**config.mk**
```make
export PLATFORM = ihp-sg13g2
export DESIGN_NAME = i2c_read_sched
export DESIGN_NICKNAME = d
export VERILOG_FILES = /design/src/rtl/i2c_read_sched.sv
export SDC_FILE = /design/constraint.sdc
export NUM_CORES = 1
export LEC_CHECK = 0
export BUFFER_PORTS_ARGS = -buffer_cell sg13g2_buf_4
export CAP_MARGIN = 15
export CORE_ASPECT_RATIO = 0.9
export CORE_MARGIN = 20
export CORE_UTILIZATION = 61
export DETAILED_ROUTE_END_ITERATION = 10
export HOLD_SLACK_MARGIN = 0.02
export PLACE_DENSITY_LB_ADDON = 0.15
export SLEW_MARGIN = 30
export SYNTH_ARGS = -nofsm -noshare
export SYNTH_HDL_FRONTEND = slang
export SYNTH_SLANG_ARGS = --single-unit
```
**constraint.sdc**
```tcl
create_clock -name clk -period 3.05 [get_ports clk]
set_input_delay 0.305 -clock clk [delete_from_list [all_inputs] [get_ports clk]]
set_output_delay 0.305 -clock clk [all_outputs]
set_load 0.02 [all_outputs]
```
**src/rtl/i2c_read_sched.sv**
```systemverilog
// i2c_read_sched: schedules temperature reads through a byte-level I2C master.
// Periodic poll plus host requests, NACK/timeout retry with backoff.
//
// Ports:
//   clk, rst_n            clock, synchronous active-low reset
//   host_req / host_ack   host read request pulse / completion pulse
//   m_start, m_addr, m_rw master command (start pulse, address, read)
//   m_busy, m_done,       master status; m_nack and m_rdata are
//   m_nack, m_rdata       valid only with m_done
//   temp, temp_valid, err latest good sample and status
//   retry_cnt             retries used by current/last request
module i2c_read_sched #(
  parameter int unsigned POLL_PERIOD = 100000,
  parameter logic [6:0]  SLAVE_ADDR  = 7'h48,
  parameter int unsigned MAX_RETRY   = 3,
  parameter int unsigned BACKOFF_CYC = 16,
  parameter int unsigned TIMEOUT_CYC = 4096
) (
  input  logic       clk,
  input  logic       rst_n,
  input  logic       host_req,
  output logic       host_ack,
  output logic       m_start,
  output logic [6:0] m_addr,
  output logic       m_rw,
  input  logic       m_busy,
  input  logic       m_done,
  input  logic       m_nack,
  input  logic [7:0] m_rdata,
  output logic [7:0] temp,
  output logic       temp_valid,
  output logic       err,
  output logic [2:0] retry_cnt
);

  localparam int PW = (POLL_PERIOD > 1) ? $clog2(POLL_PERIOD) : 1;
  localparam int TW = (TIMEOUT_CYC > 1) ? $clog2(TIMEOUT_CYC) : 1;
  localparam int BW = $clog2(BACKOFF_CYC + 1);

  localparam logic [PW-1:0] TICK_LAST = PW'(POLL_PERIOD - 1);
  localparam logic [TW-1:0] WD_LAST   = TW'(TIMEOUT_CYC - 1);
  localparam logic [BW-1:0] BO_LAST   = BW'(BACKOFF_CYC);
  localparam logic [2:0]    MAXR      = 3'(MAX_RETRY);

  typedef enum logic [1:0] {
    S_IDLE,
    S_ISSUE,
    S_WAIT,
    S_BACKOFF
  } state_e;

  state_e        state_q, state_d;
  logic [PW-1:0] tick_cnt_q, tick_cnt_d;
  logic [TW-1:0] wd_cnt_q, wd_cnt_d;
  logic [BW-1:0] bo_cnt_q, bo_cnt_d;
  logic          poll_pend_q, poll_pend_d;
  logic          host_pend_q, host_pend_d;
  logic          serve_host_q, serve_host_d;
  logic          serve_poll_q, serve_poll_d;
  logic [2:0]    retry_q, retry_d;
  logic [7:0]    temp_q, temp_d;
  logic          valid_q, valid_d;
  logic          err_q, err_d;
  logic          ack_q, ack_d;

  logic tick;
  logic want;
  logic consume;
  logic fail;

  assign tick    = (tick_cnt_q == TICK_LAST);
  assign want    = host_req | host_pend_q | tick | poll_pend_q;
  assign consume = (state_q == S_IDLE) & want & ~m_busy;

  always_comb begin
    state_d      = state_q;
    wd_cnt_d     = wd_cnt_q;
    bo_cnt_d     = bo_cnt_q;
    serve_host_d = serve_host_q;
    serve_poll_d = serve_poll_q;
    retry_d      = retry_q;
    temp_d       = temp_q;
    valid_d      = valid_q;
    err_d        = err_q;
    ack_d        = 1'b0;
    fail         = 1'b0;

    tick_cnt_d = tick ? '0 : tick_cnt_q + PW'(1);

    // Requests not taken this cycle coalesce into one pending flag.
    host_pend_d = consume ? 1'b0 : (host_pend_q | host_req);
    poll_pend_d = consume ? 1'b0 : (poll_pend_q | tick);

    unique case (state_q)
      S_IDLE: begin
        if (consume) begin
          state_d      = S_ISSUE;
          serve_host_d = host_req | host_pend_q;
          serve_poll_d = tick | poll_pend_q;
          retry_d      = '0;
        end
      end
      S_ISSUE: begin
        wd_cnt_d = '0;
        state_d  = S_WAIT;
      end
      S_WAIT: begin
        wd_cnt_d = wd_cnt_q + TW'(1);
        // m_done takes priority over a coincident timeout.
        if (m_done) begin
          if (!m_nack) begin
            temp_d  = m_rdata;
            valid_d = 1'b1;
            err_d   = 1'b0;
            ack_d   = serve_host_q;
            state_d = S_IDLE;
          end else begin
            fail = 1'b1;
          end
        end else if (wd_cnt_q == WD_LAST) begin
          fail = 1'b1;
        end
        if (fail) begin
          if (retry_q < MAXR) begin
            retry_d  = retry_q + 3'd1;
            bo_cnt_d = '0;
            state_d  = S_BACKOFF;
          end else begin
            err_d   = 1'b1;
            ack_d   = serve_host_q;
            state_d = S_IDLE;
          end
        end
      end
      S_BACKOFF: begin
        // Retries skip the m_busy check.
        if (bo_cnt_q == BO_LAST) begin
          state_d = S_ISSUE;
        end else begin
          bo_cnt_d = bo_cnt_q + BW'(1);
        end
      end
      default: state_d = S_IDLE;
    endcase
  end

  always_ff @(posedge clk) begin
    if (!rst_n) begin
      state_q      <= S_IDLE;
      tick_cnt_q   <= '0;
      wd_cnt_q     <= '0;
      bo_cnt_q     <= '0;
      poll_pend_q  <= 1'b0;
      host_pend_q  <= 1'b0;
      serve_host_q <= 1'b0;
      serve_poll_q <= 1'b0;
      retry_q      <= '0;
      temp_q       <= '0;
      valid_q      <= 1'b0;
      err_q        <= 1'b0;
      ack_q        <= 1'b0;
    end else begin
      state_q      <= state_d;
      tick_cnt_q   <= tick_cnt_d;
      wd_cnt_q     <= wd_cnt_d;
      bo_cnt_q     <= bo_cnt_d;
      poll_pend_q  <= poll_pend_d;
      host_pend_q  <= host_pend_d;
      serve_host_q <= serve_host_d;
      serve_poll_q <= serve_poll_d;
      retry_q      <= retry_d;
      temp_q       <= temp_d;
      valid_q      <= valid_d;
      err_q        <= err_d;
      ack_q        <= ack_d;
    end
  end

  assign m_start    = (state_q == S_ISSUE);
  assign m_addr     = SLAVE_ADDR;
  assign m_rw       = 1'b1;
  assign host_ack   = ack_q;
  assign temp       = temp_q;
  assign temp_valid = valid_q;
  assign err        = err_q;
  assign retry_cnt  = retry_q;

endmodule

```
==> results of run 1 <==
==> layer usage <==
metal   track usage  vias to the layer above  share of wire
Metal1            -                     1221              -
Metal2        0.168                      980           0.50
Metal3        0.116                       41           0.47
Metal4     0.000275                        0          0.026
Metal5            0                        -              0
==> registers in the layout, indices dropped and copies added (netlist names) <==
register / cells
host_pend_q: 1
temp_valid: 1
host_ack: 1
err: 1
state_q: 2
temp: 8
poll_pend_q: 1
retry_cnt: 3
wd_cnt_q: 12
bo_cnt_q: 5
serve_host_q: 1
tick_cnt_q: 17
==> worst min path at each step <==
stage | startpoint | to | slack [ns]
after floorplan | serve_host_q | host_ack | 0.25
after global placement | serve_host_q | host_ack | 0.27
after detailed placement | serve_host_q | host_ack | 0.27
after CTS | m_rdata[4] | temp[4] | 0.23
after global routing | m_rdata[4] | temp[4] | 0.21
final | m_rdata[4] | temp[4] | 0.24
==> worst max-delay path: cells and delay by family, from the launching register on <==
family        cells  cell delay, ns
buf+inv           1            0.19
flops             1            0.22
simple gates      5            0.96
==> placed cells by master, fill, tap and decap left out <==
cell and instances:
a21oi_1 29, nand2b_1 10, and4_1 1, mux2_1 3
nor4_1 6, xnor2_1 7, nand2_1 42, nor4_2 3
and3_1 3, dfrbpq_1 53, tielo 5, nand4_1 10
o21ai_1 20, nor2b_1 5, inv_2 1, xor2_1 9
or4_1 1, and2_1 9, buf_1 15, nand3b_1 2
buf_4 37, nor2_1 29, a221oi_1 1, nor3_1 7
inv_1 20, nand3_1 17, or2_1 6, or3_1 2
tiehi 56, nor3_2 1
==> stage by stage <==
step | area (sq um) | total power, W
global route | 5930 | 0.00130
CTS | 5930 | 0.00127
floorplan | 5410 | 0.000999
detailed placement | 5780 | 0.00102
global placement | 5780 | 0.00102
finish | 5930 | 0.00126
==> power breakdown <==
part	internal, W	total [W]	switching (W)
clock network	0.000112	0.000253	0.000141
logic	0.0000195	0.0000561	0.0000366
registers	0.000946	0.000951	0.00000493
==> logic make-up (layout without fill, tap and decap cells) <==
group                     count (synthesis)  in the layout  synth area share
buffers and inverters                    37             73            0.0502
xor gates and xnor gates                 16             16            0.0466
DFF                                      53             53             0.521
and+or+nand+nor                         154            154             0.277
muxes                                     3              3            0.0109
other                                     2             61           0.00291
AOI/OAI and AO/OA                        50             50            0.0921
==> cell type report <==
class	instances	area, sq um
clock buffer	9	131
clock inverter	3	16.3
fill	327	1620
inverter	18	99.8
multi-input combinational	223	2120
sequential	53	2600
tie	61	443
timing repair buffer	43	515
==> flow_summary.toml, run 1 <==
[timing]
slew_viol_final = 0
rsz0062_at_grt = "no"
period_needed_ns = 1.47
max_freq_ghz = 0.682
final.setup_skew_ns = 0.00563
period_share = 0.481
worst_pin_slew_ns = 0.412
setup_ws_ns = 1.58
maxSlewHeadroom = 0.836
finalSetupViolCount = 0
fanout_violations = 0
hold_slack_ns = 0.239
final.setup.tns_ns = 0
hold_viol = 0

[worst_setup_path]
crit_end = "tick_cnt_q[12]"
timing.rr.start = "tick_cnt_q[1]"
cpMaxStageDelayCell = "nand4_1"
r2r_cells = 6
setup.worst_path.class = "register to register"
crit_path_start_kind = "register"
worstSetupEndpointType = "register"
required_ns = 3.16
r2r-end = "tick_cnt_q[12]"
cpMostUsedCell = "nand2_1"
critPathArrivalTime_ns = 1.58
critPathMaxStageDelay_ns = 0.38
crit_start = "tick_cnt_q[1]"
critPathMaxFanout = 8
cp_cell_sequence = "nand4_1 > nor4_2 > nand2_1 > nand2_1 > buf_1 > nor2_1"
r2r_slack_ns = 1.58

[detailed_routing]
firstDrtPassIters = 4
drt-metal2-wl_microns = 4090
wl_per_cell_microns = 19.8
wirelength_microns = 8120
num_vias = 2242
metal3WireLength_microns = 3820
routed_via_density = 5.47
dr_wl_metal4_microns = 212
ant_nets = 0
drt_iter0_markers = 90
drc = 0

[clock_tree]
postCtsSetupBuffers = 0
clk_pin_slew_ns = 0.05
htree_num_levels = 3
cts_buffer_depth = 2
cts_buffers = 9
hold_buffers = 0
clock_latency_ns = 0.23
root_buffer = "buf_4"
cts_sinks = 53
cts_tree = "built"
cts_resized = 0

[floorplan]
initial_core_util = 0.661
die_y_microns = 126
core_area_sq_um = 7540
pin_count = 37
rows = 21
die_area_sq_um = 17000
tapCellCount = 0
die-width_microns = 135

[pwr]
pwr_density_cell_nw_per_um2 = 213
vdd_drop_max_uv = 3510
power.leakage_nw = 129

[placed_design]
dpl.hpwl_microns = 6550
post-place-ws_ns = 1.60
gp_congestion = 0.504
dp_cells = 398
io_buffers = 28

[logic_synthesis]
yosysUniqueCellTypes = 31
synth_top_area_cell = "dfrbpq_1"
ys.flop_type = "dfrbpq_1"
ys_ff_latch = 53
syn_area_sq_um = 4990
syn_avg_cell_area_sq_um = 15.8
synth_common_cells = "53 x dfrbpq_1, 42 x nand2_1, 29 x a21oi_1, 29 x nor2_1, 20 x o21ai_1"
netlist.area_leader.share = 0.521
seq_area_frac_synth = 0.521
synth_area_leaders = "dfrbpq_1 52%, nand2_1 6.1%, a21oi_1 5.3%"
ys_warn_count = 1
synthCells = 315
yosysMostFrequentCell = "dfrbpq_1"

[cells_and_area]
drive_above_1_share = 0.102
utilization = 0.785
num_antenna_cells = 0
stdcell_count = 410
area_growth_pct = 18.9
nets = 423

[worst_hold_path]
hold_path.class = "input port to register"
min_delay_path_depth = 3

[grt]
grt_pass1_vias = 2247
grt_max_degree = 9
antenna_found_initial = 0
grt_pass1_wl_microns = 13500
overflow = 0
grt.total_usage = 0.0697

[status]
status = "finished clean"

[flow_run]
maxCapViolCount = 0
No activity file was read; power rests on OpenSTA's default activity.
==> inputs of run 2 (changes only) <==
--- a/config.mk
+++ b/config.mk
@@ -5,11 +5,12 @@
 export SDC_FILE = /design/constraint.sdc
 export NUM_CORES = 1
 export LEC_CHECK = 0
+export ABC_AREA = 1
 export BUFFER_PORTS_ARGS = -buffer_cell sg13g2_buf_4
 export CAP_MARGIN = 15
 export CORE_ASPECT_RATIO = 0.9
 export CORE_MARGIN = 20
-export CORE_UTILIZATION = 61
+export CORE_UTILIZATION = 51
 export DETAILED_ROUTE_END_ITERATION = 10
 export HOLD_SLACK_MARGIN = 0.02
 export PLACE_DENSITY_LB_ADDON = 0.15
==> constraint.sdc (replaced) <==
create_clock -name clk -period 1.2 [get_ports clk]
set_input_delay 0.12 -clock clk [delete_from_list [all_inputs] [get_ports clk]]
set_output_delay 0.12 -clock clk [all_outputs]
set_load 0.02 [all_outputs]
==> flow_summary.toml, run 2 <==
[status]
status = "finished, violations left"
failed_checks = "setup timing"

[grt]
grtUsagemetal2 = 0.161
gr-usage-metal4 = 0
antenna_found_initial = 0
grt.busiest_layer = "Metal2"
grtUsagemetal3 = 0.0991
grt_pass1_vias = 2323
grt.total_usage = 0.0634
overflow = 0
grt_pass1_wl_microns = 13300
grt_max_degree = 9

[timing]
hold_slack_ns = 0.0590
fanout_violations = 0
setup_ws_ns = -0.169
final.setup.tns_ns = -2.43
rsz0062_at_grt = "yes"
final.setup_skew_ns = 0.00439
finalSetupViolCount = 21
maxSlewHeadroom = 0.884
period_share = 1.14
hold_viol = 0
period_needed_ns = 1.37
worst_pin_slew_ns = 0.291
max_freq_ghz = 0.730
slew_viol_final = 0

[pwr]
pwr_density_cell_nw_per_um2 = 535
vdd_drop_max_uv = 4610
power.switching_w = 0.000534
power_frac_clock = 0.194
internal-power_w = 0.00280
power.leakage_nw = 180
power_frac_comb = 0.075
netSwitchingFraction = 0.160
seq_power_share = 0.732

[worst_hold_path]
hold_end = "err"
holdCritStartpoint = "rst_n"
hold_path.class = "input port to register"
min_delay_path_depth = 3

[clock_tree]
htree_num_levels = 3
root_buffer = "buf_4"
cts_buffer_depth = 2
clock_latency_ns = 0.24
cts_buffers = 9
cts_tree = "built"
clk_pin_slew_ns = 0.05
cts_sinks = 53
hold_buffers = 0

[logic_synthesis]
synth_common_cells = "53 x dfrbpq_1, 47 x nor2_1, 45 x inv_1"
synth_area_leaders = "dfrbpq_1 57%, nor2_1 7.4%, nand2_1 6.0%"
syn_area_sq_um = 4580
ys_ff_latch = 53
yosysMostFrequentCell = "dfrbpq_1"
seq_area_frac_synth = 0.567
syn_avg_cell_area_sq_um = 15.2
synth_xor_area_frac = 0
synth_comb_area_leader = "simple AND/OR/NAND/NOR gates"
muxShareOfSynthArea = 0
synth_top_area_cell = "dfrbpq_1"
yosysUniqueCellTypes = 24
synth_compound_area_frac = 0.108
synthSimpleGateAreaFrac = 0.248
netlist.area_leader.share = 0.567
ys.flop_type = "dfrbpq_1"
ys_warn_count = 1
synthCells = 301

[cells_and_area]
final_common_cell = "buf_1"
final_cell_mix = "65 x buf_1, 56 x tiehi, 51 x dfrbpq_1"
largest_register = "tick_cnt_q"
num_antenna_cells = 0
fin_area_sq_um = 6250
area_growth_pct = 36.3
nets = 475
fill_cells = 422
largest_reg_flops = 17
drive_above_1_share = 0.216

[detailed_routing]
drc = 0
firstDrtPassIters = 4
ant_nets = 0
routed_via_density = 4.89
wirelength_microns = 8060
wl_per_cell_microns = 17.5
drt_iter0_markers = 102
num_vias = 2260

[flow_run]
maxCapViolCount = 0

[placed_design]
place_area_sq_um = 5760
gp_congestion = 0.511
io_buffers = 28
dpl.hpwl_microns = 6130

[worst_setup_path]
required_ns = 1.31
setup.worst_path.class = "register to register"
r2r-end = "bo_cnt_q[0]"
critPathArrivalTime_ns = 1.48
worstSetupEndpointType = "register"
critPathMaxFanout = 5
timing.rr.start = "wd_cnt_q[2]"
crit_path_start_kind = "register"
r2r_cells = 14
r2r_slack_ns = -0.17

[floorplan]
rows = 23
die_y_microns = 130
die-width_microns = 140
die_area_sq_um = 18200
tapCellCount = 0
initial_core_util = 0.531
core_area_sq_um = 8640
pin_count = 37
-- run 2: cell count changes after synthesis, moves of 6 or more --
cell and delta:
nand4_1 -6, xor2_1 -9, nor3_1 +10, nand3_1 -8
and2_1 -7, or2_1 -6, inv_1 +28, nor2_1 +18
nand2b_1 -9, xnor2_1 -7
-- run 2: layout make-up --
type	instances	area [sq um]	area share
Sequential cell	53	2600	0.416
Multi-Input combinational cell	188	1810	0.290
Timing Repair Buffer	103	989	0.158
Tie cell	61	443	0.0709
Inverter	45	256	0.0410
Clock buffer	9	131	0.0209
Clock inverter	3	16.3	0.00261
-- run 2: kinds of logic after synthesis --
group | count (synthesis)
buffers and inverters | 58
and+or+nand+nor | 136
other | 2
DFF | 53
AOI/OAI and AO/OA | 52
-- run 2: per-layer routing --
layer,up-vias,routed length [microns]
Metal5,-,0
Metal1,1270,-
Metal2,975,4450
Metal3,15,3520
Metal4,0,91
-- run 2: what timing repair did --
action,4_1_cts,5_1_grt
setup endpoints to repair,23,34
setup buffers,43,8
resized for setup,18,22
pin swaps,11,10
-- run 2: power by group through the flow --
stage	Clock [W]	Sequential [W]	Combinational (W)
global placement	0	0.00248	0.000221
finish	0.000647	0.00244	0.000249
floorplan	0	0.00248	0.000136
detailed placement	0	0.00248	0.000226
global route	0.000734	0.00244	0.000276
CTS	0.000675	0.00244	0.000237
-- run 2: per-stage QoR --
step	setup slack, ns	instances	power (W)	util
floorplan	-0.190	360	0.00261	-
global placement	-0.154	426	0.00270	0.666
detailed placement	-0.191	426	0.00270	0.666
CTS	-0.152	475	0.00335	0.725
global route	-0.282	462	0.00345	0.723
finish	-0.169	462	0.00334	0.723
-- run 2: worst max-delay path by stage --
stage                       start        endpoint  slack [ns]  cells after the start
finish                wd_cnt_q[2]     bo_cnt_q[0]       -0.17                     14
global route          wd_cnt_q[2]    retry_cnt[0]       -0.28                     16
CTS                   wd_cnt_q[1]    retry_cnt[0]       -0.15                     16
detailed placement    wd_cnt_q[2]     bo_cnt_q[4]       -0.19                     14
global placement      wd_cnt_q[2]     bo_cnt_q[4]       -0.15                     15
floorplan           tick_cnt_q[1]  tick_cnt_q[16]       -0.19                      9
-- run 2: critical path, stage by stage (launching register included) --
cell      delay, ns
dfrbpq_1       0.19
nand3_1        0.12
nor2_2         0.10
nand2_2        0.06
nor2_2         0.07
nand2_2        0.08
nor2b_2        0.07
nand2_2        0.06
nor2b_2        0.07
nand2_2        0.06
nand2_2        0.04
nand2_2        0.07
nand2_2        0.10
o21ai_1        0.08
nor2b_1        0.07
==> inputs of run 3 (changes only) <==
--- a/config.mk
+++ b/config.mk
@@ -10,7 +10,7 @@
 export CAP_MARGIN = 15
 export CORE_ASPECT_RATIO = 0.9
 export CORE_MARGIN = 20
-export CORE_UTILIZATION = 51
+export CORE_UTILIZATION = 57
 export DETAILED_ROUTE_END_ITERATION = 10
 export HOLD_SLACK_MARGIN = 0.02
 export PLACE_DENSITY_LB_ADDON = 0.15
==> constraint.sdc (replaced) <==
create_clock -name clk -period 1.4 [get_ports clk]
set_input_delay 0.14 -clock clk [delete_from_list [all_inputs] [get_ports clk]]
set_output_delay 0.14 -clock clk [all_outputs]
set_load 0.02 [all_outputs]
==> flow_summary.toml, run 3 (same netlist as run 2, synthesis figures left out) <==
[floorplan]
pin_count = 37
die-width_microns = 135
die_area_sq_um = 16800
tapCellCount = 0
rows = 21
die_y_microns = 125
initial_core_util = 0.614
core_area_sq_um = 7470

[clock_tree]
cts_sinks = 53
cts_tree = "built"
clock_latency_ns = 0.23
cts_buffers = 9
htree_num_levels = 3
hold_buffers = 0
clk_pin_slew_ns = 0.05
root_buffer = "buf_4"
cts_buffer_depth = 2

[detailed_routing]
drt_iter0_markers = 62
drc = 0
routed_via_density = 5.08
wl_per_cell_microns = 18.2
firstDrtPassIters = 4
wirelength_microns = 7730
ant_nets = 0
num_vias = 2152

[pwr]
internal-power_w = 0.00240
seq_power_share = 0.736
netSwitchingFraction = 0.158
power.leakage_nw = 130
power_frac_comb = 0.069
pwr_density_cell_nw_per_um2 = 485
power.switching_w = 0.000451
vdd_drop_max_uv = 3680
power_frac_clock = 0.195

[timing]
setup_ws_ns = -0.0595
hold_viol = 0
max_freq_ghz = 0.685
rsz0062_at_grt = "yes"
finalSetupViolCount = 4
fanout_violations = 0
period_share = 1.04
worst_pin_slew_ns = 0.230
slew_viol_final = 0
final.setup_skew_ns = 0.00453
period_needed_ns = 1.46
maxSlewHeadroom = 0.908

[cells_and_area]
final_cell_mix = "56 x tiehi, 49 x dfrbpq_1, 46 x inv_1"
drive_above_1_share = 0.193
largest_register = "tick_cnt_q"
final_common_cell = "tiehi"
num_antenna_cells = 0
nets = 437
largest_reg_flops = 17
area_growth_pct = 28.1
utilization = 0.786
fin_area_sq_um = 5870

[status]
status = "finished, violations left"
failed_checks = "setup timing"

[worst_setup_path]
critPathArrivalTime_ns = 1.58
worstSetupEndpointType = "register"
crit_path_start_kind = "register"
required_ns = 1.52
setup.worst_path.class = "register to register"
critPathMaxFanout = 3

[worst_hold_path]
hold_path.class = "input port to register"

[placed_design]
place_area_sq_um = 5490
gp_congestion = 0.496
io_buffers = 28
dpl.hpwl_microns = 5830

[grt]
grt_max_degree = 9
antenna_found_initial = 0
grt.total_usage = 0.0635
overflow = 0
grt_pass1_wl_microns = 12200
grt_pass1_vias = 2157

[flow_run]
maxCapViolCount = 0
[run 3: cell count changes in the layout (fill, tap and decap cells not counted), moves of 3 or more]
cell | previous run | this run
buf_1 | 65 | 31
a21oi_1 | 22 | 26
a21oi_2 | 6 | 2
nor3_1 | 12 | 15
nor3_2 | 8 | 5
nor2_2 | 9 | 4
nor2_1 | 38 | 43
[run 3: timing repair]
action / CTS / global route
gates resized for setup: 5 / 32
pin swaps: 0 / 11
endpoints found under the setup margin: 10 / 29
setup buffers: 0 / 14
[run 3: worst paths after layout]
check / from / to / slack [ns] / cells past startpoint
min reg2reg: serve_host_q / host_ack / 0.29 / 2
max: tick_cnt_q[0] / serve_host_q / -0.06 / 13
min: rst_n / temp[3] / 0.07 / 3
max reg2reg: tick_cnt_q[0] / serve_host_q / -0.06 / 13
[run 3: metal layers]
layer,share of wire,routed length (microns),track usage
Metal5,0.0066,51,0
Metal4,0.019,146,0
Metal3,0.44,3420,0.107
Metal2,0.53,4110,0.151
[run 3: area by class of cell]
class                      instances  area (sq um)
clock buffer                       9           131
clock inverter                     3          16.3
fill                             319          1590
inverter                          45           252
multi-input combinational        188          1740
sequential                        53          2600
tie                               61           443
timing repair buffer              65           686
[run 3: critical path: stages (launching register included)]
cell	delay, ns
dfrbpq_2	0.20
nand2_2	0.06
nor3_2	0.10
buf_1	0.10
buf_2	0.08
nand2_2	0.07
nor4_2	0.19
nor2_2	0.10
nand2_2	0.04
nand3b_1	0.14
buf_2	0.13
nor2_1	0.06
a21oi_1	0.04
nor2_1	0.05
[run 3: stage by stage]
step / setup TNS [ns] / cells / setup WS, ns / total power [W] / hold slack, ns
2_1_floorplan: 0 / 360 / 0.00384 / 0.00223 / 0.249
3_3_place_gp: -0.0234 / 398 / -0.0105 / 0.00230 / 0.272
3_5_place_dp: -0.265 / 398 / -0.0635 / 0.00230 / 0.272
4_1_cts: -0.00677 / 410 / -0.00677 / 0.00285 / 0.0567
5_1_grt: -2.22 / 424 / -0.184 / 0.00294 / 0.0473
6_report: -0.122 / 424 / -0.0595 / 0.00285 / 0.0711
[run 3: power groups by stage]
stage	registers, W	logic, W	clock network (W)
3_5_place_dp	0.00212	0.000177	0
2_1_floorplan	0.00212	0.000111	0
4_1_cts	0.00209	0.000178	0.000575
6_report	0.00210	0.000195	0.000556
3_3_place_gp	0.00212	0.000174	0
5_1_grt	0.00209	0.000217	0.000625
